## src/rtl/logic_unit_pipe.sv

```systemverilog
`default_nettype none
// ============================================================================
// Module      : logic_unit_pipe
// Description : Pipelined bitwise-logic unit (XOR/AND/OR/XNOR/NAND/NOR/NOT/ANDN)
//               with valid/ready flow control, zero and illegal-op flags.
// Revision    : 1.0 - initial release
// ============================================================================
module logic_unit_pipe #(
  parameter int WIDTH   = 32,
  parameter int LATENCY = 2
) (
  input  logic             clk,
  input  logic             rst_n,
  input  logic             in_valid,
  output logic             in_ready,
  input  logic [WIDTH-1:0] a,
  input  logic [WIDTH-1:0] b,
  input  logic [3:0]       operation,
  output logic             out_valid,
  input  logic             out_ready,
  output logic [WIDTH-1:0] result,
  output logic             zero,
  output logic             illegal
);

  localparam logic [3:0] c_op_xor  = 4'd6;
  localparam logic [3:0] c_op_and  = 4'd7;
  localparam logic [3:0] c_op_or   = 4'd8;
  localparam logic [3:0] c_op_xnor = 4'd9;
  localparam logic [3:0] c_op_nand = 4'd10;
  localparam logic [3:0] c_op_nor  = 4'd11;
  localparam logic [3:0] c_op_not  = 4'd12;
  localparam logic [3:0] c_op_andn = 4'd13;

  logic [WIDTH-1:0] w_res;
  logic             w_ill;
  logic             w_stall;

  logic [LATENCY-1:0] r_valid;
  logic [LATENCY-1:0] r_ill;
  logic [WIDTH-1:0]   r_res [LATENCY];

  always_comb begin
    w_res = '0;
    w_ill = 1'b0;
    case (operation)
      c_op_xor:  w_res = a ^ b;
      c_op_and:  w_res = a & b;
      c_op_or:   w_res = a | b;
      c_op_xnor: w_res = ~(a ^ b);
      c_op_nand: w_res = ~(a & b);
      c_op_nor:  w_res = ~(a | b);
      c_op_not:  w_res = ~a;
      c_op_andn: w_res = a & ~b;
      default:   w_ill = 1'b1;
    endcase
  end

  // A full output stage that is not being taken freezes the whole pipe.
  assign w_stall  = r_valid[LATENCY-1] && !out_ready;
  assign in_ready = !w_stall;

  always_ff @(posedge clk or negedge rst_n) begin
    if (!rst_n) begin
      r_valid <= '0;
      r_ill   <= '0;
      for (int i = 0; i < LATENCY; i++) begin
        r_res[i] <= '0;
      end
    end else if (!w_stall) begin
      r_valid[0] <= in_valid;
      r_ill[0]   <= in_valid && w_ill;
      r_res[0]   <= in_valid ? w_res : '0;
      for (int i = 1; i < LATENCY; i++) begin
        r_valid[i] <= r_valid[i-1];
        r_ill[i]   <= r_ill[i-1];
        r_res[i]   <= r_res[i-1];
      end
    end
  end

  // Bubbles always carry zero data, so the last stage needs no output gating.
  assign out_valid = r_valid[LATENCY-1];
  assign result    = r_res[LATENCY-1];
  assign illegal   = r_ill[LATENCY-1];
  assign zero      = r_valid[LATENCY-1] && (r_res[LATENCY-1] == '0);

endmodule
`default_nettype wire

```

## config.mk

```make
export PLATFORM = asap7
export DESIGN_NAME = logic_unit_pipe
export DESIGN_NICKNAME = d
export VERILOG_FILES = /design/src/rtl/logic_unit_pipe.sv
export SDC_FILE = /design/constraint.sdc
export NUM_CORES = 1
export LEC_CHECK = 0
export BUFFER_PORTS_ARGS = -buffer_cell BUFx2_ASAP7_75t_R
export CORE_ASPECT_RATIO = 2
export CORE_MARGIN = 0.5
export CORE_UTILIZATION = 35
export CORNER = WC
export DETAILED_ROUTE_END_ITERATION = 8
export MAX_ROUTING_LAYER = M5
export SKIP_CTS_REPAIR_TIMING = 1
export SLEW_MARGIN = 10
export SYNTH_ARGS = -nofsm -noshare
export SYNTH_HDL_FRONTEND = slang
export SYNTH_SLANG_ARGS = --single-unit
```

## constraint.sdc

```tcl
# times in ps, capacitances in fF
create_clock -name clk -period 1110 [get_ports clk]
set_input_delay 166.5 -clock clk [delete_from_list [all_inputs] [get_ports clk]]
set_output_delay 166.5 -clock clk [all_outputs]
set_load 2 [all_outputs]
```

## asap7_excerpts/config.mk

```make
# Some lines of asap7/config.mk
# A value set with ?= is a default, which the design's own settings replace.
export DONT_USE_CELLS          = *x1p*_ASAP7* *xp*_ASAP7*
export DONT_USE_CELLS          += SDF* ICG*
export MIN_ROUTING_LAYER       ?= M2
export MIN_CLK_ROUTING_LAYER   ?= M4
export MAX_ROUTING_LAYER       ?= M7
```

## asap7_excerpts/tech.lef

```lef
# Some lines of asap7/lef/asap7_tech_1x_201209.lef
LAYER M2
  TYPE ROUTING ;
  DIRECTION HORIZONTAL ;
  WIDTH 0.018 ;
  PITCH 0.045 0.036 ;
END M2
LAYER M3
  TYPE ROUTING ;
  DIRECTION VERTICAL ;
  PITCH 0.036 ;
  WIDTH 0.018 ;
END M3
LAYER M4
  TYPE ROUTING ;
  DIRECTION HORIZONTAL ;
  PITCH 0.048 ;
  WIDTH 0.024 ;
END M4
LAYER M5
  TYPE ROUTING ;
  DIRECTION VERTICAL ;
  PITCH 0.048 ;
  WIDTH 0.024 ;
END M5
LAYER M6
  TYPE ROUTING ;
  DIRECTION HORIZONTAL ;
  PITCH 0.064 ;
  WIDTH 0.032 ;
END M6
LAYER M7
  TYPE ROUTING ;
  DIRECTION VERTICAL ;
  PITCH 0.064 ;
  WIDTH 0.032 ;
  TYPE ROUTING ;
  DIRECTION VERTICAL ;
END M7
# Some lines of asap7/lef/asap7sc7p5t_28_R_1x_220121a.lef
SITE asap7sc7p5t
  CLASS CORE ;
  SIZE 0.054 BY 0.270 ;
END asap7sc7p5t
```

## asap7_excerpts/setRC.tcl

```tcl
# Some lines of asap7/setRC.tcl
# Resistance in kohm and capacitance in fF, per um of wire. Final timing uses extracted values instead.
set_layer_rc -layer M2 -resistance 4.62311E-02 -capacitance 1.84542E-01
set_layer_rc -layer M3 -resistance 3.63251E-02 -capacitance 1.53955E-01
set_layer_rc -layer M4 -resistance 2.03083E-02 -capacitance 1.89434E-01
set_layer_rc -layer M5 -resistance 1.93005E-02 -capacitance 1.71593E-01
set_layer_rc -layer M6 -resistance 1.18619E-02 -capacitance 1.76146E-01
set_layer_rc -layer M7 -resistance 1.25311E-02 -capacitance 1.47030E-01
set_wire_rc -signal -resistance 3.23151E-02 -capacitance 1.73323E-01
set_wire_rc -clock -resistance 5.13971E-02 -capacitance 1.44549E-01
```

## asap7_excerpts/cells.lib

```liberty
/* Excerpt of the cell library that the flow read, with its values unchanged. Cells: for some kinds
   of gate, the type with the most instances after synthesis of run 1. Some cells of the worst setup
   path after layout of run 1 are included. Some of that path's arcs have their delay table, in
   full. Further tables are examples, with their first few index points only. Units and nominal
   conditions, the same in each file, are given once. Other cells, attributes and tables are
   omitted. */
/* asap7/lib/NLDM/asap7sc7p5t_INVBUF_RVT_SS_nldm_220122.lib.gz */
library (asap7sc7p5t_INVBUF_RVT_SS_nldm_211120) {
  delay_model : table_lookup;
  capacitive_load_unit (1,ff);
  leakage_power_unit : "1pW";
  time_unit : "1ps";
  voltage_unit : "1V";
  input_threshold_pct_fall : 50;
  input_threshold_pct_rise : 50;
  nom_temperature : 100;
  nom_voltage : 0.63;
  output_threshold_pct_fall : 50;
  output_threshold_pct_rise : 50;
  slew_lower_threshold_pct_fall : 10;
  slew_lower_threshold_pct_rise : 10;
  slew_upper_threshold_pct_fall : 90;
  slew_upper_threshold_pct_rise : 90;
  operating_conditions (PVT_0P63V_100C) {
    process : 1;
    temperature : 100;
    voltage : 0.63;
  }
  lu_table_template (delay_template_7x7_x1) {
    variable_1 : input_net_transition;
    variable_2 : total_output_net_capacitance;
  }
  cell (BUFx2_ASAP7_75t_R) {
    area : 0.0729;
    leakage_power () {
      value : 1885.9;
    }
    pin (Y) {
      direction : output;
      function : "A";
      max_capacitance : 92.16;
      timing () {
        related_pin : "A";
        timing_sense : positive_unate;
        timing_type : combinational;
        cell_fall (delay_template_7x7_x1) {
          index_1 ("5, 10, 20, 40, 80, 160, 320");
          index_2 ("1.44, 2.88, 5.76, 11.52, 23.04, 46.08, 92.16");
          values ( \
            "27.6902, 32.3373, 40.2369, 54.6986, 82.7959, 138.678, 250.223", \
            "29.3422, 33.9744, 41.8852, 56.3616, 84.4575, 140.361, 251.908", \
            "32.9584, 37.607, 45.5072, 60.0092, 88.1342, 144.035, 255.588", \
            "39.9892, 44.6455, 52.5143, 66.8659, 94.9252, 150.788, 262.339", \
            "51.0861, 56.051, 64.2226, 78.8034, 106.827, 162.144, 273.686", \
            "65.5947, 71.0918, 79.6918, 94.6481, 122.853, 178.479, 288.892", \
            "84.2326, 90.3932, 99.7744, 115.247, 143.56, 199.475, 310.949" \
          );
        }
      }
    }
    pin (A) {
      direction : input;
      capacitance : 0.5065;
      rise_capacitance : 0.5065;
      fall_capacitance : 0.506375;
    }
  }
  cell (INVx1_ASAP7_75t_R) {
    area : 0.04374;
    leakage_power () {
      value : 707.158;
    }
    pin (Y) {
      direction : output;
      function : "!A";
      max_capacitance : 46.08;
    }
    pin (A) {
      direction : input;
      capacitance : 0.578766;
      rise_capacitance : 0.578766;
      fall_capacitance : 0.578112;
    }
  }
}
/* asap7/lib/NLDM/asap7sc7p5t_SIMPLE_RVT_SS_nldm_211120.lib.gz */
library (asap7sc7p5t_SIMPLE_RVT_SS_nldm_211120) {
  lu_table_template (delay_template_7x7_x1) {
    variable_1 : input_net_transition;
    variable_2 : total_output_net_capacitance;
  }
  power_lut_template (power_template_7x7_x1) {
    variable_1 : input_transition_time;
    variable_2 : total_output_net_capacitance;
  }
  cell (OR4x1_ASAP7_75t_R) {
    area : 0.10206;
    leakage_power () {
      value : 1032.95;
    }
    pin (Y) {
      direction : output;
      function : "(A) + (B) + (C) + (D)";
      max_capacitance : 46.08;
      timing () {
        related_pin : "A";
        timing_sense : positive_unate;
        timing_type : combinational;
        cell_fall (delay_template_7x7_x1) {
          index_1 ("5, 10, 20, 40, 80, 160, 320");
          index_2 ("0.72, 1.44, 2.88, 5.76, 11.52, 23.04, 46.08");
          values ( \
            "50.1902, 56.5222, 66.5801, 83.3008, 112.865, 169.198, 280.721", \
            "50.6596, 56.9817, 67.0799, 83.7848, 113.391, 169.679, 281.2", \
            "52.3696, 58.6737, 68.78, 85.5284, 115.071, 171.416, 282.938", \
            "57.2389, 63.5329, 73.6193, 90.342, 119.919, 176.262, 287.793", \
            "67.2633, 73.7112, 83.9587, 100.724, 130.36, 186.675, 298.191", \
            "81.4114, 87.9599, 98.5347, 115.88, 146.335, 202.887, 314.39", \
            "102.339, 109.308, 120.295, 138.114, 168.306, 225.757, 337.953" \
          );
        }
      }
      internal_power () {
        related_pin : "D";
        rise_power (power_template_7x7_x1) {
          index_1 ("5, 10, 20");
          index_2 ("0.72, 1.44");
          values ( \
            "0.078386, 0.0811082", \
            "0.0766264, 0.0792866", \
            "0.0732753, 0.0751141" \
          );
        }
      }
    }
    pin (A) {
      direction : input;
      capacitance : 0.553988;
      rise_capacitance : 0.553988;
      fall_capacitance : 0.55117;
    }
    pin (B) {
      direction : input;
      capacitance : 0.50988;
      rise_capacitance : 0.503481;
      fall_capacitance : 0.50988;
    }
    pin (C) {
      direction : input;
      capacitance : 0.505853;
      rise_capacitance : 0.497947;
      fall_capacitance : 0.505853;
    }
    pin (D) {
      direction : input;
      capacitance : 0.524946;
      rise_capacitance : 0.515291;
      fall_capacitance : 0.524946;
    }
  }
}
```

-- The excerpt's cells in the synthesized netlist of run 1
- cells by type (library cell ; number ; total area (um2)):
    OR4x1 ; 124 ; 12.655
    INVx1 ; 98 ; 4.287
    BUFx2 ; 86 ; 6.269
    other types (26) ; 504 ; 71.325
    all cells ; 812 ; 94.537

-- Worst setup path after layout of run 1, arc by arc
Extracted parasitics: loads include the wires, and delays are computed at the effective capacitance, not at the whole load.
- path type: input -> register
- input arrival: 166.5 ps
- arc by arc (library cell ; arc ; edge in and out ; wire delay to the input (ps) ; input slew (ps) ; load (fF) ; arc delay (ps)):
    BUFx2 ; A -> Y ; fall -> fall ; 0.1 ; 0.2 ; 19.50 ; 69.5
    INVx3 ; A -> Y ; fall -> rise ; 4.3 ; 113.4 ; 25.22 ; 96.1
    NAND2x1 ; A -> Y ; rise -> fall ; 4.2 ; 145.0 ; 9.90 ; 85.7
    BUFx2 ; A -> Y ; fall -> fall ; 0.2 ; 130.6 ; 20.29 ; 107.5
    OR4x1 ; A -> Y ; fall -> fall ; 6.7 ; 119.5 ; 0.43 ; 71.6
    OA211x2 ; C -> Y ; fall -> fall ; 0.0 ; 21.3 ; 1.22 ; 59.8
    OAI22x1 ; B2 -> Y ; fall -> rise ; 0.1 ; 22.9 ; 0.96 ; 24.4
- arrival time: 696.6 ps
- data required time: 1149.6 ps
- setup slack: 453.0 ps

==> flow_summary.ini, run 1 <==
[timing]
fin_crit_sh_pct = 59.2
fmax_ghz = 1.52
hold_viol_final = 0
drv_slew = 0
tightest_slew_ps = 252
finalSetupViolCount = 0
clock_skew_ps = 6.01
setup_tns_ps = 0
post-route-min-period_ps = 657
rsz0062_at_grt = false
slew_headroom_pct = 21.4

[worst_setup_path]
reg2reg_from = r_valid[1]
worst_setup_path_end_kind = flip-flop
path_max_fanout = 33
r2r_setup_slack_ps = 609
rr_worst_depth = 4
worstPathRequired_ps = 1150
start_kind = input pin
worstSetupPathType = input pin to flip-flop
worstPathArrival_ps = 697
r2r-end = result[23]

[cts]
cts_made_buffers = 9
clkSlewWorstSetupHoldPaths_ps = 23
htreeDepth = 3
tritoncts = done
ctsLongestPathBuffers = 2
clkSinkCount = 68
ctsRootBufferMaster = BUFx8
clkLatencyLatePin_ps = 79

[grt]
grt_pass1_wl_um = 3600
grt_overflow_total = 0
grt_max_degree = 68
groute.usage.overall_pct = 12.1
grt_pass1_vias = 6990

[pwr]
switching_power_mw = 0.0642
swShare_pct = 36.2
power_frac_clock_pct = 28.7
seqPwrFrac_pct = 31.7
pwr-share-comb_pct = 39.5
ir_drop_mv = 0.556
p_int_mw = 0.112
power_density_nw_per_um2 = 1690
leakage_nw = 960

[synth]
synthCells = 812
synth_warnings = 1
yosys.area.top_type_share_pct = 27.3
ys_ff_latch = 68
synthTopCellsByArea = DFFASRHQNx1 (27%), OR4x1 (13%), OA211x2 (7.9%)
synth-async-reset-ratio_pct = 100
ys.flop_type = DFFASRHQNx1
synth_area_leader_cell = DFFASRHQNx1
yosys-top-cells-count = OR4x1 (124), INVx1 (98), BUFx2 (86), NAND2x1 (70), DFFASRHQNx1 (68)
synth_most_common_cell = OR4x1
yosysSeqAreaShare_pct = 27.3
ys_types = 29
syn_area_um2 = 94.5
syn_avg_cell_area_um2 = 0.116

[hold_path]
min_path_type = flip-flop to flip-flop
holdPathEnd = r_valid[1]
min_path_cells = 1
min_from = r_valid[0]

[status]
outcome = finished clean

[job]
cap_violations = 0

[floorplan]
io_pins = 108
start_util_pct = 35.6
die-area_um2 = 306
core_region_area_um2 = 265
die_w_um = 12.6
die_h_um = 24.2
std_cell_rows = 85

[placed_design]
placed_cell_area_um2 = 103
placedCellCount = 1059
port_buffers = 107
place.gp.congestion = 0.563
dp_hpwl_um = 1610

[detailed_routing]
drt-pass1-iter-count = 4
drcViolationCount = 0
wl_um = 2360
drt_iter0_drc = 179
dr_total_vias = 7505
viasPerCell = 6.98
postRouteAntennaNets = 0
wl_per_cell_um = 2.19

[cells_and_area]
layoutNonFillerInstCount = 1075
layout-drive-gt1-share_pct = 33.3
final_area_um2 = 105
syn_to_final_growth_pct = 11.1
fin_nets = 972
insertedDiodeCount = 0
nFillCells = 1461
## power groups by stage
| stage | registers [mW] | clock network (mW) | logic [mW] |
|---|---|---|---|
| floorplan | 0.0561 | 0 | 0.0584 |
| global placement | 0.0573 | 0 | 0.0702 |
| detailed placement | 0.0574 | 0 | 0.0706 |
| CTS | 0.0565 | 0.0515 | 0.0707 |
| global route | 0.0568 | 0.0535 | 0.0741 |
| finish | 0.0564 | 0.0510 | 0.0702 |
## registers in the layout, indices dropped and copies added (netlist names)
signal   flops
r_ill        2
r_valid      2
r_res       32
result      32
## critical path: stages
cell and delay [ps]:
BUFx2 70, INVx3 96, NAND2x1 86, BUFx2 107
OR4x1 72, OA211x2 60, OAI22x1 24
## placed cells by master (no fill, tap or decap)
master	count
BUFx8	10
OR3x2	1
BUFx10	1
OAI22x1	33
BUFx3	7
INVx4	1
NAND2x1	70
XOR2x2	31
OAI21x1	2
AND4x1	10
XNOR2x2	1
INVx1	98
AO211x2	1
OR3x1	65
OA21x2	33
BUFx2	110
INVx3	3
OA211x2	64
OR4x1	124
INVx2	1
AND5x1	2
AND2x2	31
OR2x2	1
OA22x2	1
AO21x1	31
AND3x1	32
TIEHIx1	68
BUFx5	2
DFFASRHQNx1	68
NOR2x1	1
INVx5	2
## cell families (layout without fill, tap and decap cells)
group,count (synthesis),count (layout),share of synthesized area [%]
compound gates,165,165,20.1
xor+xnor,32,32,5.43
buf+inv,209,235,13.9
flops,68,68,27.3
other cells,1,68,0.0463
simple gates,337,337,33.3
## through the flow
step	hold WS, ps	util, %	worst slack [ps]	power (mW)
2_1_floorplan	83.0	-	601	0.115
3_3_place_gp	85.7	38.7	378	0.128
3_5_place_dp	86.0	38.7	374	0.128
4_1_cts	86.0	39.6	450	0.179
5_1_grt	88.3	39.6	431	0.184
6_report	85.4	39.6	453	0.178
## how the worst max path moves through the flow
stage,from,end,slack (ps)
final,operation[2],r_res[47],453
after global routing,operation[2],r_res[47],431
after CTS,result[14],zero,450
after detailed placement,operation[2],r_res[47],374
after global placement,operation[2],r_res[49],378
after floorplan,out_ready,in_ready,601
## metal layers
metal,vias up,wire length (um),track usage [%]
M7,-,0,-
M6,0,0,-
M4,60,126,1.77
M5,0,59,2.41
M3,329,1270,20.9
M1,2973,-,-
M2,4143,899,19.7
## area by class of cell
cell class | count | area [um^2] | area share [%]
Tie cell | 68 | 2.97 | 2.83
Inverter | 102 | 4.62 | 4.40
Clock inverter | 3 | 0.233 | 0.222
Sequential cell | 68 | 25.8 | 24.6
Timing Repair Buffer | 117 | 8.72 | 8.30
Tap cell | 170 | 4.96 | 4.72
Clock buffer | 13 | 2.10 | 2.00
Multi-Input combinational cell | 534 | 55.6 | 53.0
Note: power is estimated with default switching activity, not from simulation.
==> inputs of run 2 (changes only) <==
--- a/config.mk
+++ b/config.mk
@@ -5,6 +5,7 @@
 export SDC_FILE = /design/constraint.sdc
 export NUM_CORES = 1
 export LEC_CHECK = 0
+export ABC_AREA = 1
 export BUFFER_PORTS_ARGS = -buffer_cell BUFx2_ASAP7_75t_R
 export CORE_ASPECT_RATIO = 2
 export CORE_MARGIN = 0.5
==> constraint.sdc (replaced) <==
# times in ps, capacitances in fF
create_clock -name clk -period 570 [get_ports clk]
set_input_delay 85.5 -clock clk [delete_from_list [all_inputs] [get_ports clk]]
set_output_delay 85.5 -clock clk [all_outputs]
set_load 2 [all_outputs]
==> flow_summary.ini, run 2 <==
[timing]
fin_crit_sh_pct = 75.8
hold_viol_final = 0
drv_slew = 0
setup_tns_ps = 0
hold_slack_ps = 27.3
rsz0062_at_grt = false
slew_headroom_pct = 27.7
fmax_ghz = 2.32
tightest_slew_ps = 231
setup_ws_ps = 138
post-route-min-period_ps = 432
finalSetupViolCount = 0
clock_skew_ps = 3.57

[cts]
ctsLongestPathBuffers = 2
clkSlewWorstSetupHoldPaths_ps = 20
tritoncts = done
cts_made_buffers = 9
clkLatencyLatePin_ps = 75
ctsRootBufferMaster = BUFx8
htreeDepth = 3
clkSinkCount = 68

[grt]
grt_pass1_vias = 8145
grt_max_degree = 40
groute.usage.overall_pct = 9.72
grt_overflow_total = 0
grt_pass1_wl_um = 3990

[job]
cap_violations = 0

[synth]
yosysSeqAreaShare_pct = 19.8
synth-async-reset-ratio_pct = 100
synthCells = 1100
ys_types = 25
syn_avg_cell_area_um2 = 0.118
synthTopCellsByArea = DFFASRHQNx1 (20%), NOR3x1 (18%), OAI21x1 (13%)
syn_area_um2 = 130
yosys.area.top_type_share_pct = 19.8
ys.flop_type = DFFASRHQNx1
synth_most_common_cell = NAND2x1
yosys-top-cells-count = NAND2x1 (175), NOR2x1 (169), NOR3x1 (144), OAI21x1 (144), BUFx2 (105)
synth_warnings = 1
ys_ff_latch = 68
synth_area_leader_cell = DFFASRHQNx1

[status]
outcome = finished clean

[cells_and_area]
final_area_um2 = 141
fin_nets = 1249
syn_to_final_growth_pct = 8.73
layout-drive-gt1-share_pct = 19.6
insertedDiodeCount = 0
layoutNonFillerInstCount = 1381
final_cell_mix = NAND2x1 (175), NOR2x1 (169), OAI21x1 (144), NOR3x1 (144), BUFx2 (117)
fin_util_pct = 38.6
final_common_cell = NAND2x1

[floorplan]
core_region_area_um2 = 366
die-area_um2 = 413
std_cell_rows = 100
die_w_um = 14.6
start_util_pct = 35.5
die_h_um = 28.2
io_pins = 108

[worst_setup_path]
crit_start = result[22]
start_kind = flip-flop
worstSetupPathType = flip-flop to output port
r2r_setup_slack_ps = 156
reg2reg_from = r_valid[1]
path_max_fanout = 3
worst_setup_path_end_kind = output port
r2r-end = r_res[48]
worstPathRequired_ps = 485
rr_worst_depth = 4
worstPathArrival_ps = 346
crit_path_end = zero

[detailed_routing]
drt-pass1-iter-count = 4
dr_total_vias = 8451
wl_um = 2460
drt_iter0_drc = 124
viasPerCell = 6.12
postRouteAntennaNets = 0
drcViolationCount = 0
wl_per_cell_um = 1.78

[placed_design]
place_ws_ps = 120
dp_hpwl_um = 1960
placed_cell_area_um2 = 139
port_buffers = 107
placedCellCount = 1366
place.gp.congestion = 0.623

[pwr]
seqPwrFrac_pct = 28.8
power_density_nw_per_um2 = 2900
switching_power_mw = 0.161
swShare_pct = 39.4
power.total_mw = 0.410
pwr-share-comb_pct = 46.5
power_frac_clock_pct = 24.7
leakage_nw = 1240
p_int_mw = 0.247
ir_drop_mv = 1.10

[hold_path]
min_path_type = input pin to asynchronous set/reset pin
==> run 2: changes by cell type after synthesis, sizes merged, moves of 30 or more <==
| cell | delta |
|---|---|
| NOR3 | +144 |
| OR3 | -32 |
| OA21 | -33 |
| NAND2 | +109 |
| OR4 | -122 |
| XNOR2 | +30 |
| OAI21 | +142 |
| OA211 | -64 |
| NOR2 | +171 |
| OAI22 | -33 |
| AND3 | -31 |
| BUF | +30 |
==> run 2: cell type report <==
type | instances | area [um^2]
clock buffers | 15 | 2.48
fillers | 1966 | 225
inverters | 107 | 4.74
multi-input cells | 787 | 88.6
flip-flops and latches | 68 | 25.8
well taps | 200 | 5.83
tie cells | 68 | 2.97
repair buffers | 136 | 10.8
==> run 2: cell families after synthesis <==
family | synth area share [%]
simple gates | 45.2
other cells | 0.0337
compound gates | 15.3
xor+xnor | 7.66
buf+inv | 11.9
flops | 19.8
==> run 2: worst min path at each step <==
stage	from	endpoint	slack, ps	cells after the start
final	rst_n	result[23]	27	1
after global routing	rst_n	result[23]	30	1
after CTS	rst_n	result[21]	28	1
after detailed placement	r_valid[0]	r_valid[1]	85	1
after global placement	r_valid[0]	r_valid[1]	84	1
after floorplan	rst_n	r_ill[0]	57	0
==> run 2: critical path, stage by stage (launching register included) <==
cell         delay (ps)
DFFASRHQNx1          80
INVx1                23
OR4x1                67
OR3x1                52
NOR2x1               16
BUFx2                32
==> run 2: routing by layer <==
metal  vias to the layer above  track usage, %  wire (um)
M5                           0            1.89         57
M6                           0               -          0
M4                          51            1.67        146
M7                           -               -          0
M3                         268            16.5       1310
M2                        4615            16.0        938
M1                        3517               -          -
==> run 2: power groups by stage <==
stage	Clock, mW	Combinational (mW)	Sequential [mW]
floorplan	0	0.168	0.118
CTS	0.103	0.193	0.118
detailed placement	0	0.193	0.120
global placement	0	0.192	0.120
finish	0.101	0.191	0.118
global route	0.107	0.202	0.119
